## src/rtl/lab_ui_pkg.sv

```systemverilog
// -----------------------------------------------------------------------------
// lab_ui_pkg
// Shared constants for the lab user-interface blocks: which pushbutton does
// what, the board-rate debounce interval, the digit count of the display, and
// a helper for modulo-RADIX digit stepping.
// No ports (package).
// -----------------------------------------------------------------------------
package lab_ui_pkg;

    localparam int KEY_INC    = 0;
    localparam int KEY_DEC    = 1;
    localparam int KEY_NEXT   = 2;
    localparam int KEY_COMMIT = 3;

    // 10 ms at the 24 MHz board clock
    localparam int DEBOUNCE_24MHZ_10MS = 240000;

    localparam int NUM_DIGITS = 4;

    // Step one digit up or down, wrapping inside 0..radix-1.
    function automatic logic [3:0] digit_step(input logic [3:0] d,
                                              input logic       up,
                                              input logic [3:0] max_digit);
        logic [3:0] res;
        if (up) begin
            res = (d >= max_digit) ? 4'd0 : d + 4'd1;
        end else begin
            res = (d == 4'd0) ? max_digit : d - 4'd1;
        end
        return res;
    endfunction

endpackage

```

## src/rtl/key_digit_entry_if.sv

```systemverilog
// -----------------------------------------------------------------------------
// key_digit_entry_if
// Bundles the raw pushbuttons and the entry block's outputs.
//   key         : raw pushbuttons, 0 = pressed
//   key_press   : one-cycle pulse per accepted press, bit n for key[n]
//   digits      : value being edited, digit i in bits [4i+3:4i]
//   cursor      : index of the digit being edited, 0 = rightmost
//   value       : last committed digits
//   value_valid : one-cycle pulse when value updates
// Modports: slave = the entry block, master = whatever drives the keys and
// consumes the results.
// -----------------------------------------------------------------------------
interface key_digit_entry_if;

    logic [3:0]  key;
    logic [3:0]  key_press;
    logic [15:0] digits;
    logic [1:0]  cursor;
    logic [15:0] value;
    logic        value_valid;

    modport slave (
        input  key,
        output key_press,
        output digits,
        output cursor,
        output value,
        output value_valid
    );

    modport master (
        output key,
        input  key_press,
        input  digits,
        input  cursor,
        input  value,
        input  value_valid
    );

endinterface

```

## src/rtl/key_debounce.sv

```systemverilog
// -----------------------------------------------------------------------------
// key_debounce
// One pushbutton: two-flop synchroniser, stability counter, debounced state
// and a registered press pulse on each accepted 1->0 transition.
// Ports:
//   i_clk     : board clock
//   i_rst     : synchronous active-high reset
//   i_key     : raw key, 0 = pressed, asynchronous
//   o_press   : one-cycle pulse, the cycle after the debounced state falls
// -----------------------------------------------------------------------------
module key_debounce #(
    parameter int DEBOUNCE_CYCLES = 240000
) (
    input  logic i_clk,
    input  logic i_rst,
    input  logic i_key,
    output logic o_press
);

    localparam int CNT_W = $clog2(DEBOUNCE_CYCLES + 1);
    localparam logic [CNT_W-1:0] CNT_LAST = CNT_W'(DEBOUNCE_CYCLES - 1);

    logic             r_sync1;
    logic             r_sync2;
    logic             r_stable;
    logic             r_stable_d;
    logic [CNT_W-1:0] r_cnt;
    logic             r_press;

    always_ff @(posedge i_clk) begin
        if (i_rst) begin
            r_sync1    <= 1'b1;
            r_sync2    <= 1'b1;
            r_stable   <= 1'b1;
            r_stable_d <= 1'b1;
            r_cnt      <= '0;
            r_press    <= 1'b0;
        end else begin
            r_sync1    <= i_key;
            r_sync2    <= r_sync1;
            r_stable_d <= r_stable;
            // Any sample agreeing with the stable state restarts the count,
            // so only an unbroken run of DEBOUNCE_CYCLES samples is accepted.
            if (r_sync2 == r_stable) begin
                r_cnt <= '0;
            end else if (r_cnt == CNT_LAST) begin
                r_stable <= r_sync2;
                r_cnt    <= '0;
            end else begin
                r_cnt <= r_cnt + 1'b1;
            end
            // Falling edge of the debounced state only; releases are silent.
            r_press <= r_stable_d & ~r_stable;
        end
    end

    assign o_press = r_press;

endmodule

```

## src/rtl/key_digit_entry.sv

```systemverilog
// -----------------------------------------------------------------------------
// key_digit_entry
// Turns the four DE1 pushbuttons into clean press pulses and uses them to
// edit a 4-digit value one digit at a time, then commit it.
//   key[0] inc digit, key[1] dec digit, key[2] next digit, key[3] commit.
// Priority when several presses land together: commit > next > inc/dec;
// inc and dec together cancel.
// Ports:
//   clock : 24 MHz board clock, rising edge
//   reset : synchronous active-high reset
//   bus   : key_digit_entry_if slave (key in; key_press, digits, cursor,
//           value, value_valid out)
// -----------------------------------------------------------------------------
module key_digit_entry
    import lab_ui_pkg::*;
#(
    parameter int DEBOUNCE_CYCLES = DEBOUNCE_24MHZ_10MS,
    parameter int RADIX           = 16
) (
    input  logic               clock,
    input  logic               reset,
    key_digit_entry_if.slave   bus
);

    localparam logic [3:0] MAX_DIGIT = 4'(RADIX - 1);

    logic [3:0]  w_press;
    logic [15:0] r_digits;
    logic [1:0]  r_cursor;
    logic [15:0] r_value;
    logic        r_value_valid;
    logic [3:0]  w_cur_digit;

    for (genvar g = 0; g < NUM_DIGITS; g++) begin : g_key
        key_debounce #(
            .DEBOUNCE_CYCLES(DEBOUNCE_CYCLES)
        ) u_deb (
            .i_clk   (clock),
            .i_rst   (reset),
            .i_key   (bus.key[g]),
            .o_press (w_press[g])
        );
    end

    assign w_cur_digit = r_digits[{r_cursor, 2'b00} +: 4];

    always_ff @(posedge clock) begin
        if (reset) begin
            r_digits      <= '0;
            r_cursor      <= '0;
            r_value       <= '0;
            r_value_valid <= 1'b0;
        end else begin
            r_value_valid <= 1'b0;
            if (w_press[KEY_COMMIT]) begin
                // Commit takes the digits as they stood before any edit
                // arriving in the same cycle; that edit is dropped.
                r_value       <= r_digits;
                r_value_valid <= 1'b1;
            end else if (w_press[KEY_NEXT]) begin
                r_cursor <= r_cursor + 2'd1;
            end else if (w_press[KEY_INC] ^ w_press[KEY_DEC]) begin
                r_digits[{r_cursor, 2'b00} +: 4] <=
                    digit_step(w_cur_digit, w_press[KEY_INC], MAX_DIGIT);
            end
        end
    end

    assign bus.key_press   = w_press;
    assign bus.digits      = r_digits;
    assign bus.cursor      = r_cursor;
    assign bus.value       = r_value;
    assign bus.value_valid = r_value_valid;

endmodule

```

## src/flat_wrapper.sv

```systemverilog
// flat-port wrapper written by rule: the top's interface ports become plain ports
module key_digit_entry_flat import lab_ui_pkg::*;
#(
    parameter int DEBOUNCE_CYCLES = DEBOUNCE_24MHZ_10MS,
    parameter int RADIX           = 16
)
  (clock, reset, bus_key, bus_key_press, bus_digits, bus_cursor, bus_value, bus_value_valid);
  key_digit_entry_if bus_i ();
  input  logic clock;
  input  logic reset;
  input wire logic [$bits(bus_i.key)-1:0] bus_key;
  output wire logic [$bits(bus_i.key_press)-1:0] bus_key_press;
  output wire logic [$bits(bus_i.digits)-1:0] bus_digits;
  output wire logic [$bits(bus_i.cursor)-1:0] bus_cursor;
  output wire logic [$bits(bus_i.value)-1:0] bus_value;
  output wire logic [$bits(bus_i.value_valid)-1:0] bus_value_valid;
  assign bus_i.key = bus_key;
  assign bus_key_press = bus_i.key_press;
  assign bus_digits = bus_i.digits;
  assign bus_cursor = bus_i.cursor;
  assign bus_value = bus_i.value;
  assign bus_value_valid = bus_i.value_valid;
  key_digit_entry #(.DEBOUNCE_CYCLES(DEBOUNCE_CYCLES), .RADIX(RADIX)) u_core (.clock(clock), .reset(reset), .bus(bus_i));
endmodule
```

## config.mk

```make
export PLATFORM = ihp-sg13g2
export DESIGN_NAME = key_digit_entry_flat
export DESIGN_NICKNAME = d
export VERILOG_FILES = /design/src/rtl/lab_ui_pkg.sv /design/src/rtl/key_digit_entry_if.sv /design/src/rtl/key_debounce.sv /design/src/rtl/key_digit_entry.sv /design/src/flat_wrapper.sv
export SDC_FILE = /design/constraint.sdc
export NUM_CORES = 1
export LEC_CHECK = 0
export BUFFER_PORTS_ARGS = -buffer_cell sg13g2_buf_2
export CORE_AREA = 18 18 191 151
export CTS_BUF_LIST = sg13g2_buf_8
export DETAILED_ROUTE_END_ITERATION = 10
export DIE_AREA = 0 0 209 169
export HOLD_SLACK_MARGIN = 0.12
export PLACE_DENSITY_LB_ADDON = 0.05
export REMOVE_ABC_BUFFERS = 1
export SYNTH_ARGS = -nofsm -noshare
export SYNTH_HDL_FRONTEND = slang
export SYNTH_SLANG_ARGS = --single-unit
export TNS_END_PERCENT = 1
```

## constraint.sdc

```tcl
create_clock -name clock -period 3.85 [get_ports clock]
set_clock_uncertainty 0.2 [all_clocks]
set_input_delay 0.1925 -clock clock [delete_from_list [all_inputs] [get_ports clock]]
set_output_delay 0.1925 -clock clock [all_outputs]
set_load 0.02 [all_outputs]
```

# --- After elaboration in Yosys (flattened, before gate mapping) ---
# Index checks and enable logic that the tools add are counted.
classes:
  n_eq_ne: 8
  mux: 9
  n_addsub: 8
  shifts: 3
  bitwise_logic: 15
  n_reduce_logical: 11
  magnitude_cmp: 1
ops:
  columns: ["op", "count"]
  rows:
  - ["adder 18 x 1 -> 18 bit, second input constant", 4]
  - ["equality test 18 bit, second input constant", 4]
  - ["2-to-1 mux 4 bit", 7]
  - ["bitwise mux 16 bit", 1]
  - ["variable shift 4 x 6 -> 16 bit, first input constant", 1]
  - ["variable part select 16 x 5 -> 4 bit", 1]
  - ["variable part select 4 x 6 -> 16 bit", 1]
  - ["OR reduction 3 bit", 4]
  - ["NOT 1 bit", 10]
  - ["AND reduction 2 bit", 5]
  - ["negator 4 -> 6 bit", 1]
  - ["adder 4 x 1 -> 4 bit, second input constant", 1]
  - ["AND 1 bit", 4]
  - ["equality test 1 bit", 4]
  - [">= comparator 4 bit, second input constant", 1]
  - ["zero test 4 bit", 1]
  - ["subtractor 4 x 1 -> 4 bit, second input constant", 1]
  - ["AND reduction 3 bit", 1]
  - ["adder 2 x 1 -> 2 bit, second input constant", 1]
  - ["2-to-1 mux 1 bit", 1]
  - ["bitwise XOR 1 bit", 1]
word_totals:
  reg_bits: 127
  input_bits: 6

# --- Depth between registers and ports, before layout ---
# Gate-level depths: netlist (run 1).
depth:
  word_depth: 10
  mapped_depth: 9

# --- Modules after synthesis ---
# Synthesis (run 1) repeated with hierarchy kept, for this count alone.
hier_totals:
  cells_unflattened: 596
  hier_area_um2: 11086.0
modules_own_cells:
  columns: ["mod", "cells_per_inst", "n_inst", "seq_area_each_um2", "area_each_um2"]
  rows:
  - ["key_debounce", 104, 4, 1126.7, 1977.7]
  - ["key_digit_entry", 180, 1, 1714.6, 3175.2]

# --- Least setup slack after synthesis (run 1) ---
# OpenSTA, ideal clock, no wires.
synth_timing:
  path_kind: "reg2reg"
  start: "register u_core.r_cursor[0], in the netlist u_core.bus.cursor[0]"
  end: "register u_core.r_digits[11], in the netlist u_core.bus.digits[11]"
  path_buffers: 1
  t_arrival_ps: 1116
  required_ps: 3524
  period_less_slack_ps: 1442
  stages_incl_launch_ff: 7
  path_slack_ps: 2408
  setup_ps: 126
  path_cell_list: "dfrbpq_1 buf_8 mux4_1 nor4_1 or3_2 nand3b_1 a21oi_1"
synth_between:
  elab_chain_len: 10
  elab_cells_between_ends: 16
synth_rtl:
  columns: ["element", "line", "rtl"]
  rows:
  - ["from (decl)", "key_digit_entry.sv:29", "logic [1:0] r_cursor;"]
  - ["from (signal assigned)", "key_digit_entry.sv:61", "r_cursor <= r_cursor + 2'd1;"]
  - ["variable part select 16 x 5 -> 4 bit", "key_digit_entry.sv:45", "assign w_cur_digit = r_digits[{r_cursor, 2'b00} +: 4];"]
  - ["subtractor 4 x 1 -> 4 bit, or another cell as far along", "lab_ui_pkg.sv:28", "res = (d == 4'd0) ? max_digit : d - 4'd1;"]
  - ["2-to-1 mux 4 bit (on tied branches)", "lab_ui_pkg.sv:28, lab_ui_pkg.sv:26", null]
  - ["2-to-1 mux 4 bit", "lab_ui_pkg.sv:25", "if (up) begin"]
  - ["2-to-1 mux 4 bit", "key_digit_entry.sv:62", "end else if (w_press[KEY_INC] ^ w_press[KEY_DEC]) begin"]
  - ["2-to-1 mux 4 bit", "key_digit_entry.sv:60", "end else if (w_press[KEY_NEXT]) begin"]
  - ["2-to-1 mux 4 bit", "key_digit_entry.sv:55", "if (w_press[KEY_COMMIT]) begin"]
  - ["2-to-1 mux 4 bit", "key_digit_entry.sv:48", "if (reset) begin"]
  - ["variable part select 4 x 6 -> 16 bit", "key_digit_entry.sv:63", "r_digits[{r_cursor, 2'b00} +: 4] <="]
  - ["bitwise mux 16 bit *", "key_digit_entry.sv:63", null]
  - ["to (signal, indexed assignment)", "key_digit_entry.sv:63", null]
  - ["to (decl)", "key_digit_entry.sv:28", "logic [15:0] r_digits;"]
# Mark *: on every way between the ends. The rest lies on a longest branch, timed or not. The select of a mux whose other input is x is not followed.
# A chain may end at the register's enable or synchronous reset.

# --- Final worst setup path (run 1) ---
layout_timing:
  start: "register u_core.g_key[3].u_deb.r_cnt[0]"
  end: "register u_core.g_key[3].u_deb.r_cnt[8]"
layout_between:
  elab_chain_len: 2
  elab_cells_between_ends: 3
layout_rtl:
  columns: ["element", "line", "rtl"]
  rows:
  - ["from (decl)", "key_debounce.sv:27", "logic [CNT_W-1:0] r_cnt;"]
  - ["from (signal assigned)", "key_debounce.sv:50", "r_cnt <= r_cnt + 1'b1;"]
  - ["parallel branches: the longest is 2 deep, another holds adder 18 x 1 -> 18 bit", null, null]
# Parallel ways; which one is timed is not known.

==> results of run 1 <==
-- logic make-up (layout without fill, tap and decap cells) --
logic type             count (synthesis)  in the layout
other                                  1            127
multiplexers                           8              8
buffers and inverters                 66            171
AND/OR/NAND/NOR                      288            288
flip-flops                           127            127
AO/OA/AOI/OAI                         51             51
XOR/XNOR                              71             71
-- metrics by stage --
step	setup WS (ps)	hold slack, ps	total power [mW]	utilization
2_1_floorplan	2310	40.1	1.81	-
3_3_place_gp	2230	46.9	1.82	0.548
3_5_place_dp	2190	45.3	1.82	0.548
4_1_cts	2180	120	3.19	0.622
5_1_grt	2040	138	3.27	0.622
6_report	2180	117	3.17	0.622
-- synthesized netlist by cell type (5+ instances only) --
| library cell | n | area share |
|---|---|---|
| a21oi_1 | 32 | 0.026 |
| and2_1 | 14 | 0.011 |
| and4_1 | 13 | 0.017 |
| buf_1 | 27 | 0.018 |
| buf_2 | 6 | 0.0049 |
| buf_4 | 7 | 0.0092 |
| dfrbpq_1 | 127 | 0.56 |
| inv_1 | 23 | 0.011 |
| nand2_1 | 42 | 0.028 |
| nand2b_1 | 26 | 0.021 |
| nand3_1 | 23 | 0.019 |
| nand4_1 | 15 | 0.015 |
| nor2_1 | 94 | 0.062 |
| nor3_1 | 14 | 0.011 |
| nor4_1 | 7 | 0.0069 |
| o21ai_1 | 13 | 0.011 |
| or2_1 | 18 | 0.015 |
| or3_1 | 5 | 0.0057 |
| xnor2_1 | 38 | 0.050 |
| xor2_1 | 33 | 0.043 |
-- critical path, delay by kind of cell (launching register included) --
family | cells | cell delay, ps
buf+inv | 2 | 320
flops | 1 | 240
simple gates | 5 | 790
-- report_power, final --
part	switching, mW	internal [mW]
combinational	0.0254	0.0131
clock	0.428	0.929
sequential	0.00171	1.77
total	0.455	2.72
-- final cells by class --
type	instances	area share
multi-input combinational	418	0.312
timing repair buffer	98	0.0765
sequential	127	0.451
inverter	23	0.00908
tie	127	0.0669
clock buffer	49	0.0839
clock inverter	1	0.000395
-- worst paths after layout --
path / endpoint / cells past startpoint
worst max register to register: u_core.g_key[3].u_deb.r_cnt[8]$_SDFF_PP0_ / 7
worst min register to register: u_core.bus.value[9]$_SDFFE_PP0P_ / 2
worst min-delay path: u_core.bus.value[9]$_SDFFE_PP0P_ / 2
worst max-delay path: u_core.g_key[3].u_deb.r_cnt[8]$_SDFF_PP0_ / 7
-- per-layer routing --
metal   share of wire  track usage  vias to the layer above
Metal2           0.54        0.161                     1867
Metal3           0.46        0.107                       20
Metal1              -            -                     2463
Metal5              0            0                        -
Metal4         0.0028            0                        0
-- what timing repair did --
item                                   in CTS  in global routing
hold buffers                               29                  0
setup buffers                               0                  0
endpoints found under the hold margin      35                  0
-- sequential cells by signal, indices dropped and copies added (netlist names) --
| signal | count |
|---|---|
| u_core.g_key.u_deb.r_sync2 | 4 |
| u_core.bus.value | 16 |
| u_core.bus.cursor | 2 |
| u_core.g_key.u_deb.o_press | 4 |
| u_core.g_key.u_deb.r_stable | 4 |
| u_core.bus.digits | 16 |
| u_core.g_key.u_deb.r_stable_d | 4 |
| u_core.g_key.u_deb.r_sync1 | 4 |
| u_core.g_key.u_deb.r_cnt | 72 |
| u_core.bus.value_valid | 1 |
-- cells in the final DEF, fill, tap and decap left out, types with 5 or more instances in the layout --
master / count
o21ai_1: 13
a21oi_1: 32
and2_1: 14
inv_1: 24
tiehi: 127
xnor2_1: 38
xor2_1: 33
or2_1: 18
buf_2: 44
buf_8: 49
nand4_1: 15
nand2_1: 42
dlygate4sd3_1: 29
and4_1: 13
nor4_1: 7
nor3_1: 14
buf_1: 25
nand3_1: 23
nor2_1: 94
dfrbpq_1: 127
or3_1: 5
nand2b_1: 26
==> results.cfg, run 1 <==
[floorplanning]
initial_core_util = 0.500
core_footprint_sq_um = 22100
tap_cells = 0
fp-row-count = 34
die-width_um = 209
io_pins = 45
die_area_sq_um = 35300
dieHeight_um = 169

[finish]
antenna_cell_count = 0
synthToLayoutAreaGrowth_pct = 24.4
multi_input_gate_area_sq_um = 4300
layout.area.seq_sq_um = 6220
final_net_count = 850
fillCellCount = 1142
post_layout_nonfiller_instances = 843
final_area_sq_um = 13800
final_layout_size_suffix_gt1_frac = 0.115

[cts]
insertion_delay_ps = 300
clockBufferDepth = 3
tritoncts = done
cts_max_level = 5
root_buffer = buf_8
cts-buffers-inserted = 49
clk_pin_slew_ps = 20
post_cts_resize_count = 0
clock_sink_count = 127

[place]
detailedPlacementHpwl_um = 11800
detailed_place.area_sq_um = 12100
numPortBuffers = 44
gpl.final_weighted_congestion = 0.478
placed_cells = 764

[drt]
avgViaCountPerCell = 5.16
metal4RoutedLength_um = 46
route.final.wire_length_um = 16200
detailedRoute.firstIterationViolations = 149
first_pass_iters = 4
detailroute.wirelength.metal3_um = 7380
routed-via-count = 4350
drc = 0
wirelength_metal2_um = 8780
wl_cell_um = 19.2
route.antenna.remaining_nets = 0

[sta]
tns_ps = 0
timing.final.setup_violations = 0
finalHoldViolations = 0
worst-slew-pin-transition_ps = 314
max_slew_margin = 0.875
max_fanout_violation_count = 1
final_period_minus_worst_setup_slack_ps = 1670
timing.fmax_ghz = 0.597
drv_slew = 0
post-route-period-util = 0.435
unrepaired_setup_endpoints_after_global_routing = false

[critical_path]
worst_r2r_startpoint = u_core.g_key[3].u_deb.r_cnt[0]$_SDFF_PP0_
critical_path.cell_chain = and4_1 > and4_1 > nand3_1 > nand2b_1 > buf_1 > buf_1 > nor2_1
timing_worst_setup_path_type = register to register
worst_setup_path_end_kind = register
critical-path-max-stage-delay_ps = 240
timing.critical_path.fanout_max = 7
crit_path_start_kind = register
timing.critical_path.arrival_ps = 1650
startpoint = u_core.g_key[3].u_deb.r_cnt[0]$_SDFF_PP0_
worst_path_max_delay_cell = dfrbpq_1
critPathRequiredTime_ps = 3830
setup.reg_to_reg.worst_slack_ps = 2180

[yosys]
yosys.area_share.simple = 0.231
avg_inst_size_synth_sq_um = 18.1
synthesis.yosys.warnings = 1
yosys.cell_types.count = 34
synth-seq-cells = 127
post_synth_inst_count = 612
syn_area_sq_um = 11100
synth_mux_area_frac = 0.0203
ys_seq_area_frac = 0.562
post_synthesis_xor_xnor_area_fraction = 0.0931
postSynth.topFlopCell = dfrbpq_1
largest_family_of_logic_cells_by_synthesized_area = simple AND/OR/NAND/NOR gates
synth_compound_area_frac = 0.0437

[power_and_ir_drop]
vdd_ir_drop_max_v = 0.00405
power.leakage_nw = 594
power_per_cell_area_nw_per_um2 = 230

[grt]
first_global_vias = 4737
grtUsageTotal = 0.0654
grt_antenna_before_repair = 0
grt_pass1_wl_um = 27700
grt_remaining_overflow = 0
pin_count_of_the_biggest_net_entering_global_routing = 17

[run_status]
run_status = finished with violations
violations = max-fanout violations

[hold_path]
min-delay-start = u_core.bus.value[9]$_SDFFE_PP0P_
holdCritPathClass = register to register

[run]
drv_cap = 0
(Power assumes the default switching activity.)
==> inputs of run 2 (changes only) <==
==> constraint.sdc (replaced) <==
create_clock -name clock -period 1.65 [get_ports clock]
set_clock_uncertainty 0.2 [all_clocks]
set_input_delay 0.0825 -clock clock [delete_from_list [all_inputs] [get_ports clock]]
set_output_delay 0.0825 -clock clock [all_outputs]
set_load 0.02 [all_outputs]
==> results.cfg, run 2 (synthesized netlist as in run 1, its figures left out) <==
[finish]
layout.area.seq_sq_um = 6220
antenna_cell_count = 0
synthToLayoutAreaGrowth_pct = 26.1
final_area_sq_um = 14000
fillCellCount = 1125
post-route-util = 0.630
multi_input_gate_area_sq_um = 4300
most_frequent_cells_in_the_layout = dfrbpq_1 (127), tiehi (127), nor2_1 (94), buf_8 (49), buf_2 (45)
registers.top_by_ff_count = u_core.g_key.u_deb.r_cnt
largest_reg_flops = 72
final_layout_size_suffix_gt1_frac = 0.114
final_net_count = 866

[grt]
pin_count_of_the_biggest_net_entering_global_routing = 17
first_global_vias = 4685
grtUsageTotal = 0.0660
grt_pass1_wl_um = 27900
grt_remaining_overflow = 0
grt_antenna_before_repair = 0

[sta]
tns_ps = 0
post-route-period-util = 0.945
finalHoldViolations = 0
max_fanout_violation_count = 1
timing.final.setup_violations = 0
worst-slew-pin-transition_ps = 317
final_period_minus_worst_setup_slack_ps = 1560
unrepaired_setup_endpoints_after_global_routing = false
max_slew_margin = 0.874
timing.fmax_ghz = 0.642
whs_ps = 117
drv_slew = 0

[place]
numPortBuffers = 44
detailedPlacementHpwl_um = 11800
gpl.final_weighted_congestion = 0.479
detailed_place.area_sq_um = 12200

[cts]
clk_pin_slew_ps = 20
post_cts_resize_count = 0
cts-buffers-inserted = 49
insertion_delay_ps = 300
clockBufferDepth = 3
cts_max_level = 5
root_buffer = buf_8
clock_sink_count = 127
tritoncts = done

[critical_path]
crit-reg2reg-capture = u_core.bus.digits[15]$_SDFFE_PP0P_
critPathRequiredTime_ps = 1620
timing.critical_path.fanout_max = 7
setup.reg_to_reg.worst_slack_ps = 90
critical_path.cell_chain = mux4_1 > nor4_1 > or3_2 > nand3b_1 > a21oi_1
timing_worst_setup_path_type = register to register
critical-path-max-stage-delay_ps = 360
reg2reg_depth = 5
worst_path_max_delay_cell = mux4_1
timing.critical_path.arrival_ps = 1530
crit_path_start_kind = register
worst_setup_path_end_kind = register
worst_r2r_startpoint = u_core.bus.cursor[0]$_SDFFE_PP0P_

[run]
drv_cap = 0

[run_status]
violations = max-fanout violations
run_status = finished with violations

[floorplanning]
dieHeight_um = 169
die_area_sq_um = 35300
tap_cells = 0
fp-row-count = 34
core_footprint_sq_um = 22100
initial_core_util = 0.500
io_pins = 45
die-width_um = 209

[hold_path]
holdCritPathClass = register to register
min-delay-start = u_core.bus.value[13]$_SDFFE_PP0P_
min_path_cells = 2
worst_hold_path.endpoint = u_core.bus.value[13]$_SDFFE_PP0P_

[drt]
avgViaCountPerCell = 5.18
drc = 0
route.antenna.remaining_nets = 0
first_pass_iters = 4
wl_cell_um = 19.3
detailedRoute.firstIterationViolations = 148
routed-via-count = 4446
route.final.wire_length_um = 16600

[power_and_ir_drop]
power.leakage_nw = 588
vdd_ir_drop_max_v = 0.00769
power_per_cell_area_nw_per_um2 = 531
==> run 2: worst max path at each step <==
stage	from	end	slack, ps
3_5_place_dp	u_core.bus.cursor[0]$_SDFFE_PP0P_	u_core.bus.digits[15]$_SDFFE_PP0P_	100
6_report	u_core.bus.cursor[0]$_SDFFE_PP0P_	u_core.bus.digits[15]$_SDFFE_PP0P_	90
2_1_floorplan	u_core.bus.cursor[0]$_SDFFE_PP0P_	u_core.bus.digits[11]$_SDFFE_PP0P_	110
3_3_place_gp	u_core.bus.cursor[0]$_SDFFE_PP0P_	u_core.bus.digits[1]$_SDFFE_PP0P_	170
4_1_cts	u_core.bus.cursor[0]$_SDFFE_PP0P_	u_core.bus.digits[15]$_SDFFE_PP0P_	110
5_1_grt	u_core.bus.cursor[0]$_SDFFE_PP0P_	u_core.bus.digits[5]$_SDFFE_PP0P_	10
==> run 2: per-layer routing <==
metal   up-vias  wire length [um]  GRT usage
Metal5        -                 0          0
Metal4        0               120          0
Metal3       29              7290      0.104
Metal2     1930              9170      0.168
Metal1     2487                 -          -
==> run 2: worst max-delay path, delay by kind of cell, from the launching register on <==
kind / cells / cell delay (ps)
mux: 1 / 360
simple gates: 3 / 470
flops: 1 / 320
compound gates: 1 / 80
==> run 2: where the power goes <==
group | internal, mW | switching, mW
Clock | 2.17 | 0.996
Combinational | 0.0378 | 0.0613
Sequential | 4.14 | 0.00430
==> run 2: cell type report <==
cell class,instances,share of cell area
multi-input cells,418,0.308
tie cells,127,0.0660
clock inverters,1,0.000390
inverters,23,0.00897
clock buffers,49,0.0828
repair buffers,114,0.0885
flip-flops and latches,127,0.446
==> run 2: per-stage QoR <==
step                      power (mW)  worst slack (ps)  cells
after floorplan                 4.22               110    695
after global placement          4.24               173    771
after detailed placement        4.24               104    771
after CTS                       7.45               105    857
after global routing            7.64              10.7    859
final                           7.41              91.4    859
==> run 2: what timing repair did <==
item,4_1_cts,5_1_grt
hold buffers,36,0
hold endpoints to repair,54,0
endpoints found under the setup margin,0,1
setup buffers,0,2
==> inputs of run 3 (changes only) <==
--- a/config.mk
+++ b/config.mk
@@ -6,8 +6,8 @@
 export NUM_CORES = 1
 export LEC_CHECK = 0
 export BUFFER_PORTS_ARGS = -buffer_cell sg13g2_buf_2
+export CAP_MARGIN = 30
 export CORE_AREA = 18 18 191 151
-export CTS_BUF_LIST = sg13g2_buf_8
 export DETAILED_ROUTE_END_ITERATION = 10
 export DIE_AREA = 0 0 209 169
 export HOLD_SLACK_MARGIN = 0.12
==> results.cfg, run 3 (synthesized netlist as in run 1, its figures left out) <==
[cts]
clockBufferDepth = 3
post_cts_resize_count = 0
root_buffer = buf_8
cts_max_level = 5
clk_pin_slew_ps = 20
clock_sink_count = 127
cts-buffers-inserted = 49
insertion_delay_ps = 360
tritoncts = done

[sta]
post-route-period-util = 0.949
drv_slew = 0
tns_ps = 0
max_fanout_violation_count = 1
max_slew_margin = 0.875
worst-slew-pin-transition_ps = 313
finalHoldViolations = 0
timing.final.setup_violations = 0
final_period_minus_worst_setup_slack_ps = 1570
unrepaired_setup_endpoints_after_global_routing = false
timing.fmax_ghz = 0.638
whs_ps = 118

[run_status]
run_status = finished with violations
violations = max-fanout violations

[grt]
grt_pass1_wl_um = 28000
grt_antenna_before_repair = 0
first_global_vias = 4679
grtUsageTotal = 0.0662
pin_count_of_the_biggest_net_entering_global_routing = 17
grt_remaining_overflow = 0

[floorplanning]
tap_cells = 0
die-width_um = 209
dieHeight_um = 169
fp-row-count = 34
initial_core_util = 0.500
core_footprint_sq_um = 22100
io_pins = 45
die_area_sq_um = 35300

[critical_path]
crit_path_start_kind = register
timing_worst_setup_path_type = register to register
timing.critical_path.fanout_max = 7
critPathRequiredTime_ps = 1680
timing.critical_path.arrival_ps = 1600
worst_setup_path_end_kind = register

[finish]
fillCellCount = 1082
post-route-util = 0.646
registers.top_by_ff_count = u_core.g_key.u_deb.r_cnt
antenna_cell_count = 0
multi_input_gate_area_sq_um = 4300
most_frequent_cells_in_the_layout = dfrbpq_1 (127), tiehi (127), nor2_1 (94), buf_2 (45), nand2_1 (42)
layout.area.seq_sq_um = 6220
final_net_count = 866
largest_reg_flops = 72
synthToLayoutAreaGrowth_pct = 29.2
final_layout_size_suffix_gt1_frac = 0.114

[power_and_ir_drop]
power_per_cell_area_nw_per_um2 = 575
power.leakage_nw = 580
fin_total_pwr_mw = 8.23
vdd_ir_drop_max_v = 0.0104

[drt]
route.final.wire_length_um = 16600
metal4RoutedLength_um = 78
avgViaCountPerCell = 5.19
detailroute.wirelength.metal3_um = 7380
route.antenna.remaining_nets = 0
detailedRoute.firstIterationViolations = 171
routed-via-count = 4461
first_pass_iters = 4
drc = 0
wl_cell_um = 19.4
wirelength_metal2_um = 9170

[hold_path]
holdCritPathClass = register to register

[place]
numPortBuffers = 44
detailedPlacementHpwl_um = 11800
gpl.final_weighted_congestion = 0.479

[run]
drv_cap = 0
==> run 3: changes by cell type in the layout (fill, tap and decap cells not counted) <==
cell    delta
buf_8     -16
buf_16    +16
==> run 3: layout make-up <==
cell class / instances / share of cell area
Clock inverter: 1 / 0.000380
Timing Repair Buffer: 114 / 0.0863
Sequential cell: 127 / 0.435
Clock buffer: 49 / 0.105
Multi-Input combinational cell: 418 / 0.300
Inverter: 23 / 0.00875
Tie cell: 127 / 0.0644
==> run 3: power by group <==
| group | switching (mW) | internal (mW) |
|---|---|---|
| combinational | 0.0615 | 0.0378 |
| sequential | 0.00429 | 4.14 |
| clock | 1.11 | 2.87 |
| total | 1.18 | 7.04 |
==> run 3: repair_timing <==
action / in CTS / in global routing
hold buffers: 36 / 0
setup buffers: 0 / 2
endpoints found under the setup margin: 0 / 1
hold endpoints to repair: 76 / 0
==> run 3: final timing paths <==
| check | start | endpoint | slack [ps] | cells past startpoint |
|---|---|---|---|---|
| hold reg to reg | u_core.g_key[2].u_deb.r_cnt[11]$_SDFF_PP0_ | u_core.g_key[2].u_deb.r_cnt[11]$_SDFF_PP0_ | 120 | 2 |
| hold / removal | u_core.g_key[2].u_deb.r_cnt[11]$_SDFF_PP0_ | u_core.g_key[2].u_deb.r_cnt[11]$_SDFF_PP0_ | 120 | 2 |
| setup reg to reg | u_core.bus.cursor[0]$_SDFFE_PP0P_ | u_core.bus.digits[15]$_SDFFE_PP0P_ | 80 | 5 |
| setup / recovery | u_core.bus.cursor[0]$_SDFFE_PP0P_ | u_core.bus.digits[15]$_SDFFE_PP0P_ | 80 | 5 |
==> run 3: metal layers <==
metal / up-vias / share of wire / global-route usage
Metal5: - / 0.00042 / 0
Metal3: 23 / 0.44 / 0.108
Metal2: 1946 / 0.55 / 0.163
Metal1: 2490 / - / -
Metal4: 2 / 0.0047 / 0
==> run 3: critical path, cell delays in order, from the launching register on <==
cell and delay, ps:
dfrbpq_1 320, mux4_1 360, nor4_1 200, or3_2 180, nand3b_1 90, a21oi_1 80
==> run 3: per-stage QoR <==
stage,instances,cell area (sq um),setup WS [ps]
global placement,771,12200,173
global route,859,14300,4.39
detailed placement,771,12200,104
floorplan,695,11600,110
CTS,857,14300,101
finish,859,14300,83.4
